<file path="src/rtl/cla_seq_adder.sv">
// Multi-cycle adder: one 4-bit carry-lookahead nibble per clock, LS nibble first.
// Optional subtract mode (port `sub`) is enabled by defining CLA_SUB_EN.
module cla_seq_adder #(
    parameter int unsigned WIDTH = 32
) (
    input  logic             clk,
    input  logic             rst,
    input  logic             start,
    input  logic [WIDTH-1:0] A,
    input  logic [WIDTH-1:0] B,
    input  logic             Cin,
`ifdef CLA_SUB_EN
    input  logic             sub,
`endif
    output logic [WIDTH-1:0] Sum,
    output logic             Cout,
    output logic             Ovf,
    output logic             Zero,
    output logic             busy,
    output logic             done
);

    localparam int unsigned NIB = WIDTH / 4;
    localparam int unsigned IW  = (NIB > 1) ? $clog2(NIB) : 1;

    typedef enum logic [1:0] {
        IDLE = 2'd0,
        RUN  = 2'd1,
        DONE = 2'd2
    } state_t;

    state_t         state;
    state_t         state_nx;
    logic [WIDTH-1:0] a_q;
    logic [WIDTH-1:0] b_q;
    logic           c;
    logic [IW-1:0]  idx;

    logic           accept;
    logic           last;
    logic [3:0]     a_nib;
    logic [3:0]     b_nib;
    logic [3:0]     g;
    logic [3:0]     p;
    logic [3:0]     cl;
    logic [3:0]     s_nib;

    // State register
    always_ff @(posedge clk or posedge rst) begin
        if (rst) begin
            state <= IDLE;
        end else begin
            state <= state_nx;
        end
    end

    // Next state plus the lookahead datapath for the current nibble
    always_comb begin
        state_nx = state;
        accept   = 1'b0;
        last     = (idx == IW'(NIB - 1));
        a_nib    = 4'(a_q >> {idx, 2'b00});
        b_nib    = 4'(b_q >> {idx, 2'b00});
        g        = a_nib & b_nib;
        p        = a_nib ^ b_nib;

        cl[0] = g[0] | (p[0] & c);
        cl[1] = g[1] | (p[1] & g[0]) | (p[1] & p[0] & c);
        cl[2] = g[2] | (p[2] & g[1]) | (p[2] & p[1] & g[0]) | (p[2] & p[1] & p[0] & c);
        cl[3] = g[3] | (p[3] & g[2]) | (p[3] & p[2] & g[1]) | (p[3] & p[2] & p[1] & g[0])
              | (p[3] & p[2] & p[1] & p[0] & c);
        s_nib = p ^ {cl[2:0], c};

        case (state)
            IDLE: begin
                if (start) begin
                    accept   = 1'b1;
                    state_nx = RUN;
                end
            end
            RUN: begin
                if (last) begin
                    state_nx = DONE;
                end
            end
            DONE: begin
                if (start) begin
                    accept   = 1'b1;
                    state_nx = RUN;
                end else begin
                    state_nx = IDLE;
                end
            end
            default: state_nx = IDLE;
        endcase
    end

    // Operand capture, per-nibble accumulation and registered flags
    always_ff @(posedge clk or posedge rst) begin
        if (rst) begin
            a_q  <= '0;
            b_q  <= '0;
            c    <= 1'b0;
            idx  <= '0;
            Sum  <= '0;
            Cout <= 1'b0;
            Ovf  <= 1'b0;
            Zero <= 1'b0;
            busy <= 1'b0;
            done <= 1'b0;
        end else begin
            busy <= (state_nx == RUN);
            done <= (state == DONE);

            if (accept) begin
                a_q <= A;
                idx <= '0;
`ifdef CLA_SUB_EN
                b_q <= sub ? ~B : B;
                c   <= sub ? 1'b1 : Cin;
`else
                b_q <= B;
                c   <= Cin;
`endif
            end else if (state == RUN) begin
                c <= cl[3];
                for (int unsigned k = 0; k < NIB; k++) begin
                    if (idx == IW'(k)) begin
                        Sum[4*k +: 4] <= s_nib;
                    end
                end
                if (last) begin
                    Cout <= cl[3];
                    Ovf  <= cl[3] ^ cl[2];
                end else begin
                    idx <= idx + IW'(1);
                end
            end

            // Sum is complete once RUN has finished
            if (state == DONE) begin
                Zero <= (Sum == '0);
            end
        end
    end

endmodule
</file>
<file path="config.mk">
export PLATFORM = ihp-sg13g2
export DESIGN_NAME = cla_seq_adder
export DESIGN_NICKNAME = d
export VERILOG_FILES = /design/src/rtl/cla_seq_adder.sv
export SDC_FILE = /design/constraint.sdc
export NUM_CORES = 1
export LEC_CHECK = 0
export ABC_AREA = 1
export BUFFER_PORTS_ARGS = -buffer_cell sg13g2_buf_2
export CORE_MARGIN = 24
export CORE_UTILIZATION = 50
export CTS_BUF_LIST = sg13g2_buf_16
export CTS_CLUSTER_SIZE = 7
export DETAILED_ROUTE_END_ITERATION = 8
export GPL_TIMING_DRIVEN = 0
export PLACE_DENSITY = 0.76
export SYNTH_ARGS = -nofsm -noshare
export SYNTH_HDL_FRONTEND = slang
export SYNTH_SLANG_ARGS = --single-unit
</file>
<file path="constraint.sdc">
create_clock -name clk -period 2.7 [get_ports clk]
set_input_delay 0 -clock clk [delete_from_list [all_inputs] [get_ports clk]]
set_output_delay 0 -clock clk [all_outputs]
set_load 0.005 [all_outputs]
</file>
==> results.txt, run 1 <==
The number of stages on the worst hold path came out at 4. The Metal2 capacity usage during global routing is 22.3%. The maximum clock rate is 485 MHz. Counting flops and latches in the post-synthesis netlist gives 106. The number of distinct library cells after synthesis is 29.

The post-CTS repair timing setup buffer count is 0. The filler cell count came out at 667. The global routing usage on Metal4 is 0.0999%. From synthesis to final layout, the design area changed by 35.7%. Row generation in the floorplan step produced 33 rows. For this design the ratio of total power to cell area is 624 mW/mm^2.

The maximum root-to-sink buffer count is 2. The first-pass GRT wire length is 30.8 mm. The placed instance area came out at 0.00971 sq mm. In this run the tightest slew margin relative to its limit is 81.0%. The register area share after synthesis came out at 60.9%. The number of gates resized after cts came out at 0. The number of antenna-violating nets in the routed design is 0. After detailed routing, the total wire length is 20.4 mm. The region available for standard cell placement spans 0.0163 sq mm. On the critical path, the stage with the largest delay is an instance of xor2_1. Global routing consumed, over all layers together, 8.82% of the routing resources. The global placer's final weighted congestion came out at 0.550. The post-route non-filler standard cell count is 640. CTS saw 106 sinks. The DRC violation count after routing came out at 0. The width of the die is 179 um. Across the placement rows, the number of tap cells is 0. The worst setup path is captured at a flip-flop. Dividing the detail-routed via count by the number of cells gives 6.11. The mean routed wirelength per cell is 31.9 um. The peak supply drop came out at 6.12 mV. By instance count, the cell type seen most on the critical path is nand2_2. The net count of the finished layout is 704. The global routing's busiest layer is Metal2. From bottom edge to top edge, the die measures 179 um. TritonCTS built the clock tree. The cell area after layout is 0.0116 sq mm. The remaining global-route overflow is 0. The total instance count after detailed placement is 553. The required time reported for the critical path endpoint is 2.77 ns. The HPWL after detailed placement came out at 14.5 mm.

The number of antenna violations at the first check in global routing is 0. The post-synthesis cell type with the largest combined area is dfrbpq_1. Counting every net in the synthesized netlist gives 483. The sequential cell area is 0.00519 sq mm. The clock tree synthesis step divided the H-tree into 4 levels. The biggest fanout along the worst timing path came out at 8. The post-synthesis share of cell area spent on xor and xnor gates came out at 1.02%. The fraction of post-synthesis cell area in the top cell type by area came out at 60.9%. The critical path startpoint is idx[0]. The die covers 0.0319 sq mm. At the pin with the least slew margin, the transition time is 0.476 ns. The count of input and output buffers is 104. The final reports fail on max-fanout violations. The setup TNS is 0 ns. Max-cap violations in this run came to 0. The overall via count from detail_route came out at 3912. The critical register-to-register path startpoint is idx[0].

The path category of the worst min-delay check is in -> reg. The synthesized area is 0.00852 sq mm. The max-slew violation count was 0. The startpoint of the tightest hold check path is Cin.

The number of hold violations in the final report came out at 0. The setup-violating endpoint count in the final report came out at 0. The I/O pin count came out at 105.

The largest family of logic cells by synthesized area is simple AND/OR/NAND/NOR gates. After layout, the minimum clock period comes to 2.06 ns. STA classifies the critical path startpoint as a flip-flop. The endpoint identified for the worst register-to-register timing path is Sum[31].

The clock root buffer is buf_16. The flop-to-flop setup slack is 0.64 ns. The mean instance size in the synthesized netlist came out at 20.5 sq um. Entering global routing, the biggest net connects 17 pins. Setup repair after global routing left no endpoint under its margin. The cell leakage power is 408 nW. The clock transition at the register clock pins on the worst setup and hold paths after CTS came out at 0.03 ns. The number of max-fanout violations in the final report came out at 1. The worst register-to-register path has a depth of 14.

Synthesis handed over a netlist of 415 instances. The largest clock skew in the final design is 0.00794 ns. The worst-skew pair later-pin latency came out at 0.22 ns. By area the synthesized netlist is led by dfrbpq_1, mux2_1, nand2_1. The number of buffers and inverters on the critical path is 4.

The largest stage delay on the critical path came out at 0.34 ns. The compound-gate portion of the synthesized area is 8.02%. The antenna diode count came out at 0. For hold timing, the worst endpoint is c. The multi-input combinational cells in the finished layout cover a total of 0.00308 sq mm. The share of layout cells above drive strength 1 is 22.7%. The first-pass iteration count of the detailed router is 4. The setup path with the least slack is of type reg -> reg.

After the first detailed-routing iteration, the DRC count stood at 311. The number of global-route vias before repair is 4119. The number of warnings printed during yosys synthesis came out at 1.

The critical path goes through buf_8 > inv_4 > nor2_2 > buf_4 > buf_1 > nand2_2 > nand3_1 > nand2_2 > xnor2_1 > o21ai_1 > nand2_2 > nand2_2 > xor2_1 > a21oi_1. On the critical path the largest part of the delay comes from buffers and inverters. The starting density of the core came out at 52.3%. The synthesized netlist devotes 13.8% of its cell area to simple gates. Measured against the total synthesized area, the mux share comes to 13.2%. The number of buffers inserted during clock tree synthesis is 17. In the global route stage, Metal3 resource usage came out at 13.8%.

The worst endpoint data arrival time is 2.13 ns. The flow ran to the end, but the final reports show violations. The final clock period utilization by the worst path is 76.4%.
[registers in the layout (all words and copies together) (netlist names), 2 cells and up]
signal	flops
Sum	32
a_q	32
b_q	32
idx	3
state	2
[worst max-delay path by stage]
stage          endpoint  slack [ns]  cells past startpoint
4_1_cts         Sum[31]        0.60                     14
2_1_floorplan      Cout        0.67                      1
5_1_grt         Sum[31]        0.45                     14
6_report        Sum[31]        0.64                     14
3_3_place_gp    b_q[12]        0.06                      2
3_5_place_dp    Sum[31]        0.63                     14
[report_power, final]
group | total (mW) | switching [mW] | internal, mW
combinational | 2.38 | 1.37 | 1.01
sequential | 3.47 | 0.300 | 3.17
clock | 1.36 | 0.447 | 0.915
total | 7.22 | 2.12 | 5.10
[metal layers]
layer | share of wire [%] | wire, um
Metal3 | 44 | 9050
Metal4 | 4.1 | 838
Metal2 | 52 | 10500
Metal5 | 0 | 0
[cell type report]
class	instances	share of cell area, %
Clock buffer	17	6.67
Timing Repair Buffer	202	19.3
Multi-Input combinational cell	279	26.6
Sequential cell	106	44.9
Buffer	17	1.44
Clock inverter	6	0.282
Inverter	13	0.769
[tightest hold or removal path, stage by stage]
cell and delay (ns):
buf_2 0.06, a21o_1 0.11, nand2_1 0.04, nand2_1 0.05
[synthesized netlist by cell type]
cell,number
mux2_1,62
nand2_2,8
nor2b_1,11
a21o_1,2
a221oi_1,2
a21oi_1,19
nor4_1,8
xor2_1,2
nand3_1,15
nor2_1,18
buf_2,2
nor3_1,2
buf_4,1
inv_2,1
inv_1,9
or2_1,2
xnor2_1,4
nor2_2,4
nand4_1,4
inv_4,3
a21oi_2,1
a22oi_1,14
dfrbpq_1,106
o21ai_1,32
nand2_1,65
buf_1,12
buf_8,2
nand2b_1,2
nor2b_2,2
[cell usage in the layout (no fill, tap or decap), types with 3 or more instances in the layout]
cell type,instances
a21oi_1,19
a22oi_1,14
buf_1,46
buf_16,17
buf_2,106
dfrbpq_1,106
dlygate4sd3_1,64
inv_1,15
inv_4,3
mux2_1,62
nand2_1,65
nand2_2,8
nand3_1,15
nand4_1,4
nor2_1,18
nor2_2,4
nor2b_1,11
nor4_1,8
o21ai_1,32
xnor2_1,4
[through the flow]
| step | hold slack, ns | total power [mW] | setup WS, ns | util, % |
|---|---|---|---|---|
| finish | 0.0861 | 7.22 | 0.636 | 71.0 |
| global route | 0.0717 | 7.59 | 0.447 | 71.0 |
| CTS | 0.0719 | 7.24 | 0.600 | 71.0 |
| detailed placement | 0.180 | 5.79 | 0.630 | 59.6 |
| global placement | 0.175 | 5.69 | 0.0629 | 58.1 |
| floorplan | 0.114 | 4.95 | 0.670 | - |
[what timing repair did]
action                                  4_1_cts  5_1_grt
hold buffers                                 64        0
endpoints found under the hold margin        64        0
endpoints found under the setup margin        0        0
[logic make-up (layout without fill, tap and decap cells)]
| logic type | after synthesis | after routing |
|---|---|---|
| buffers and inverters | 30 | 255 |
| xor gates and xnor gates | 6 | 6 |
| muxes | 62 | 62 |
| and+or+nand+nor | 141 | 141 |
| DFF | 106 | 106 |
| AOI/OAI and AO/OA | 70 | 70 |
Note: power is estimated with default switching activity, not from simulation.
==> inputs of run 2 (changes only) <==
CORE_UTILIZATION = 49   (was 50)
PLACE_DENSITY = 0.77   (was 0.76)
clock period = 1.7 ns   (was 2.7 ns; I/O delays follow)
==> run 2 against run 1 <==
The run still ends with max-fanout violations unresolved. Highest routed layer unchanged. Worst setup slack got worse by 0.54 ns. Via count is 0.64% higher. Critical endpoint unchanged. Flip-flop and latch count unchanged. Final cell count increased by 1.9%.
==> results.txt, run 2 (synthesis gave the netlist of run 1 again) <==
The run finished, with violations left. The final reports fail on max-fanout violations. The depth of the worst register-to-register path came out at 15.

The count of input and output buffers came out at 104. The detailed-routing wirelength on Metal2 is 11.0 mm. Headroom to the max-slew limit came out at 88.0%.

The setup check on the worst reg-to-reg path leaves a slack of 0.09 ns. The DRC violation count after routing is 0. The area of the core came out at 0.0169 sq mm. Static timing analysis puts the maximum clock frequency at 622 MHz. Detailed routing placed a total of 432 um of wire on Metal4. The number of nets in the layout came out at 716. Data on the critical path is required at its endpoint by 1.78 ns.

The clock root buffer is buf_16. The area enclosed by the die boundary came out at 0.0324 sq mm. Counting along the longest clock path gives a buffer depth of 2.

The setup TNS is 0 ns. The slew at the pin closest to its max-slew limit came out at 0.302 ns. The final critical path time including I/O delays and setup is 1.61 ns. The detailed router's first-iteration violation count is 212. The CTS tree is done. The worst hold path terminates at c. The setup-violating endpoint count in the final report is 0. The pin count of the biggest net entering global routing is 17. The number of tap cells inserted came out at 0. The routed length on Metal3 came out at 8.87 mm. The capturing element type of the critical path is a flip-flop. The width of the die is 180 um. The number of buffers inserted during clock tree synthesis is 17. The final clock period utilization by the worst path is 94.5%. The worst register-to-register path begins at idx[0]. 105 I/O pins were placed. The final core area utilization came out at 69.9%. The path class of the tightest hold or removal check is in -> reg. Data arrives at the worst endpoint at 1.69 ns. The library cell used most frequently in the layout, excluding fill and tap cells, is buf_2. The number of core rows is 34.

The antenna diode count came out at 0. The remaining global-route overflow came out at 0. The biggest fanout along the worst timing path is 8.

The total global-route track usage came out at 8.53%. CTS saw 106 sinks. The critical path is of the reg -> reg type. The number of global-route vias before repair is 4151. The CTS H-tree depth is 4.

The first-pass iteration count of the detailed router is 4. The sum of routed wire length over all layers came out at 20.3 mm. The clock transition at the register clock pins on the worst setup and hold paths after CTS came out at 0.03 ns. The first-pass GRT wire length is 30.5 mm.

The number of antenna violations at the first check in global routing is 0. Using the TritonRoute via totals, the vias-per-cell ratio works out to 6.04. The overall via count from detail_route came out at 3937. The worst hold path begins at Cin. The count of nets left with antenna violations once routing finished came out at 0.

Leaving out fill and tap cells, the most frequent cells in the layout are buf_2, dfrbpq_1, dlygate4sd3_1. The largest registers in the layout are Sum (32), a_q (32), b_q (32). The number of hold violations in the final report was 0. The initial utilization of the core area, before any placement, comes to 50.4%. Routability-driven placement finished with a final weighted congestion of 0.543. The worst setup path is launched from a flip-flop. The worst flop-to-flop path endpoint is Sum[31]. The HPWL after detailed placement is 14.8 mm. The count of maximum capacitance violations came out at 0. The worst-skew pair later-pin latency is 0.21 ns. The max-slew violation count came out at 0. The number of stages on the worst hold path is 4. The share of layout cells above drive strength 1 came out at 25.8%. The number of max-fanout violations in the final report is 1. Setup repair after global routing left no endpoint under its margin. The largest clock skew in the final design came out at 0.00351 ns. The mean routed wirelength per cell came out at 31.1 um. The height of the die came out at 180 um. The layout-stage area growth over the synthesis result is 38.6%.
-- run 2: cell count changes in the layout (fill, tap and decap cells not counted), sizes merged --
cell / previous run / this run
buf: 172 / 184
-- run 2: worst max-delay path by stage --
| stage | to | depth (start not counted) | slack [ns] | start |
|---|---|---|---|---|
| final | Sum[31] | 15 | 0.09 | idx[0] |
| after floorplan | Sum[31] | 13 | 0.22 | idx[0] |
| after global placement | Sum[31] | 12 | -0.21 | idx[1] |
| after global routing | Sum[31] | 17 | 0.002 | idx[0] |
| after CTS | Sum[31] | 14 | 0.008 | idx[1] |
| after detailed placement | Sum[31] | 12 | -0.38 | idx[0] |
-- run 2: worst max-delay path, stage by stage, from the launching register on --
cell and delay (ns):
dfrbpq_1 0.19, buf_8 0.09, inv_4 0.04, nor2_2 0.08
buf_8 0.09, buf_8 0.08, nand2_2 0.04, nand3_1 0.06
nand2_2 0.06, xnor2_1 0.13, o21ai_1 0.17, nand2_2 0.09
nand2_2 0.05, xor2_1 0.13, buf_8 0.12, a21oi_1 0.06
-- run 2: metal layers --
metal   part of all wire (%)  up-vias  track usage [%]
Metal2                    54     1868             21.8
Metal1                     -     1991                -
Metal3                    44       78             13.1
Metal4                   2.1        0            0.326
Metal5                     0        -                0
-- run 2: stage by stage --
step / instances / hold WS, ns / setup WS, ns / cell area [sq um]
finish: 652 / 0.0936 / 0.0927 / 11800
global route: 652 / 0.0869 / 0.00234 / 11800
CTS: 646 / 0.0725 / 0.00824 / 11700
detailed placement: 552 / 0.186 / -0.380 / 9710
global placement: 519 / 0.175 / -0.205 / 9470
floorplan: 415 / 0.114 / 0.223 / 8530
-- run 2: timing repair --
item	4_1_cts	5_1_grt
setup endpoints to repair	26	27
gates cloned	0	0
setup buffers	7	6
hold buffers	64	0
resized for setup	5	20
endpoints found under the hold margin	64	0
pin swaps	6	9
-- run 2: cell type report --
class | count | area (sq um)
clock buffers | 17 | 771
fillers | 707 | 5090
flip-flops and latches | 106 | 5190
inverters | 13 | 90.7
multi-input cells | 279 | 3110
clock inverters | 6 | 32.7
repair buffers | 214 | 2440
plain buffers | 17 | 178
Power of run 2 is not shown: default switching activity piles up to over one toggle a cycle in this logic, so the estimate is an artifact.
==> inputs of run 3 (changes only) <==
--- a/config.mk
+++ b/config.mk
@@ -7,6 +7,5 @@
 export LEC_CHECK = 0
-export ABC_AREA = 1
 export BUFFER_PORTS_ARGS = -buffer_cell sg13g2_buf_2
 export CORE_MARGIN = 24
-export CORE_UTILIZATION = 49
+export CORE_UTILIZATION = 50
 export CTS_BUF_LIST = sg13g2_buf_16
@@ -15,3 +14,3 @@
 export GPL_TIMING_DRIVEN = 0
-export PLACE_DENSITY = 0.77
+export PLACE_DENSITY = 0.75
 export SYNTH_ARGS = -nofsm -noshare
==> constraint.sdc (replaced) <==
create_clock -name clk -period 1.8 [get_ports clk]
set_input_delay 0.18 -clock clk [delete_from_list [all_inputs] [get_ports clk]]
set_output_delay 0.18 -clock clk [all_outputs]
set_load 0.005 [all_outputs]
==> run 3 against run 2 <==
The flow still finishes with violations (max-fanout violations). Largest cell class unchanged. Cell area decreased by 3.4%. Synthesized cell count shrank 9.9%. Critical path type unchanged. Count of clock-buffer cells in the layout unchanged. Via count is 9.8% lower. Global-route usage down 0.48 points. Clock skew rose by 0.014 ns.
==> results.txt, run 3 <==
The number of global-route vias before repair came out at 3840. The post-synth net total came out at 442. From synthesis to final layout, the design area changed by 25.9%. The overall via count from detail_route is 3553. The most frequent standard cell in the layout excluding fill and tap cells is buf_2. In this run the register-to-register setup slack is 0.01 ns. The antenna diode count came out at 0.

In this run the critical register-to-register path is launched from idx[0]. The final reports fail on max-fanout violations. The post-synthesis cell count is 374. Setup repair after global routing could not meet its margin everywhere. The setup TNS is 0 ns. Summing the sequential cell areas from Yosys gives 57.3% of the chip area. Entering global routing, the biggest net connects 17 pins.

In this run the biggest area consumer among cell types represents 57.3% of the synthesized area. For this configuration, the core starts out at a cell density of 52.5%. Sorting the synthesized cells by area gives the leading types as dfrbpq_1, mux2_1, mux4_1. The clock period could shrink to 1.79 ns. The largest clock skew in the final design came out at 0.0176 ns. The I/O pin count is 105. The required time reported for the critical path endpoint is 1.90 ns.

The cell with the largest stage delay on the worst path is mux4_1. The total global-route track usage is 8.05%. The maximum root-to-sink buffer count came out at 2.

The netlist uses 33 different library cells. The area enclosed by the die boundary is 0.0334 sq mm. The path category of the worst min-delay check is in -> reg. The height of the die is 183 um.

The area of the core came out at 0.0173 sq mm. The library cells used most frequently in the layout, excluding fill and tap cells, are buf_2, mux2_1, dfrbpq_1. The most used flip-flop cell after synthesis is dfrbpq_1. The number of hold violations in the final report is 0. The startpoint kind of the worst setup timing path is a flip-flop. The capturing element type of the critical path is a flip-flop. Using the TritonRoute via totals, the vias-per-cell ratio works out to 6.41. The detailed router's first-iteration violation count came out at 170. The number of tap cells inserted is 0. For the worst setup path, the data arrival time is 1.89 ns. The share of layout cells above drive strength 1 is 29.2%. The critical path starts at idx[0]. The mean routed wirelength per cell is 35.8 um.

The filler cell count came out at 753. Of all nets on the critical path, the largest fanout is 8. The remaining global-route overflow is 0. The width of the die came out at 183 um. After synthesis the cells add up to 0.00906 sq mm. The mean instance size in the synthesized netlist is 24.2 sq um.

Summing all flip-flop and latch instances after layout gives 0.00519 sq mm. On the worst path, the slowest cell contributes a delay of 0.25 ns. TritonCTS built the clock tree. For the worst-skew pair, the clock arrives at the later sink with an insertion delay of 0.22 ns. The count of state elements after synthesis is 106. The commonest cells after synthesis are mux2_1, dfrbpq_1, nor2_1, a21oi_1, o21ai_1. The cell area after layout came out at 0.0114 sq mm. The tree is rooted in a buf_16. The hold slack came out at 0.148 ns. The critical path is of the reg -> reg type. The number of nets in the layout came out at 618. Setup violations remaining at the end of the flow were counted as 0. The number of antenna-violating nets in the routed design is 0.

The global placer's final weighted congestion came out at 0.551. The clock sink total came out at 106. The count of maximum capacitance violations came out at 0. The number of warnings printed during yosys synthesis came out at 1. The normalized max-slew margin is 78.2%. The slew at the pin closest to its max-slew limit came out at 0.547 ns. In this run, post-CTS hold repair placed 0 buffers. The largest registers in the layout are Sum (32), a_q (32), b_q (32). After clock tree synthesis, the clock-pin slew on the worst setup and hold paths is 0.03 ns.

The HPWL after detailed placement is 15.5 mm. The most frequent cell after synthesis is mux2_1. The DRC violation count after routing is 0. The floorplan has 34 rows. The count of input and output buffers is 104. The flow ran to the end, but the final reports show violations.

The critical path goes through buf_4 > buf_2 > buf_2 > buf_8 > mux4_1 > mux2_1 > and2_1 > nor2_1 > xor2_1 > buf_8 > mux2_1. The first-pass iteration count of the detailed router came out at 4. The number of max-fanout violations in the final report came to 1.

The number of antenna violations at the first check in global routing came out at 0. In this run the cell area measured after placement is 0.0103 sq mm. Summing all multi-input logic gate instances after layout gives 0.00351 sq mm. dfrbpq_1 takes more of the synthesized area than any other cell.

The max-slew violation count was 0. The maximum clock rate is 559 MHz. The clock tree synthesis step divided the H-tree into 4 levels. Clock tree synthesis inserted a total of 17 buffers. The first-pass GRT wire length came out at 29.5 mm. The sum of routed wire length over all layers came out at 19.9 mm. The final clock period utilization by the worst path is 99.3%.

The startpoint identified for the worst hold timing path is B[27].
## run 3: through the flow
step                utilization, %  instances  setup WS [ns]
floorplan                        -        374          0.220
global placement              58.0        478        -0.0962
detailed placement            59.4        513         -0.489
CTS                           65.4        548         0.0103
global route                  66.1        554        -0.0656
finish                        66.1        554         0.0118
## run 3: final cells by class
| cell class | instances | share of cell area, % |
|---|---|---|
| sequential | 106 | 45.5 |
| multi-input combinational | 240 | 30.8 |
| clock buffer | 17 | 6.76 |
| timing repair buffer | 158 | 13.3 |
| clock inverter | 6 | 0.286 |
| inverter | 7 | 0.397 |
| buffer | 20 | 2.96 |
## run 3: worst paths after layout
| check | end | depth (start not counted) |
|---|---|---|
| max | Sum[11] | 11 |
| min reg2reg | Cout | 2 |
| max reg2reg | Sum[11] | 11 |
| min | b_q[27] | 2 |
| max in group asynchronous | b_q[6] | 6 |
| min in group asynchronous | b_q[9] | 4 |
## run 3: worst max-delay path, delay by kind of cell (launching register included)
family	cells	cell delay, ns
xor+xnor	1	0.15
mux	3	0.52
buf+inv	5	0.60
flops	1	0.20
simple gates	2	0.19
## run 3: cell families (layout without fill, tap and decap cells)
family / count (synthesis) / after routing / share of synthesized area (%)
buf+inv: 28 / 208 / 4.28
flops: 106 / 106 / 57.3
simple gates: 78 / 78 / 7.75
xor+xnor: 7 / 7 / 1.12
mux: 116 / 116 / 25.0
compound gates: 39 / 39 / 4.58
## run 3: what timing repair did
item	CTS	global route
gates resized for setup	20	8
setup endpoints to repair	35	26
pin swaps	11	10
hold endpoints to repair	0	0
setup buffers	12	8
## run 3: routing by layer
metal	up-vias	GRT usage [%]	wire length, um
Metal5	-	0	17
Metal1	1811	-	-
Metal2	1647	20.5	10500
Metal3	93	12.5	8690
Metal4	2	0.147	671
Power of run 3 is left out for the same reason.
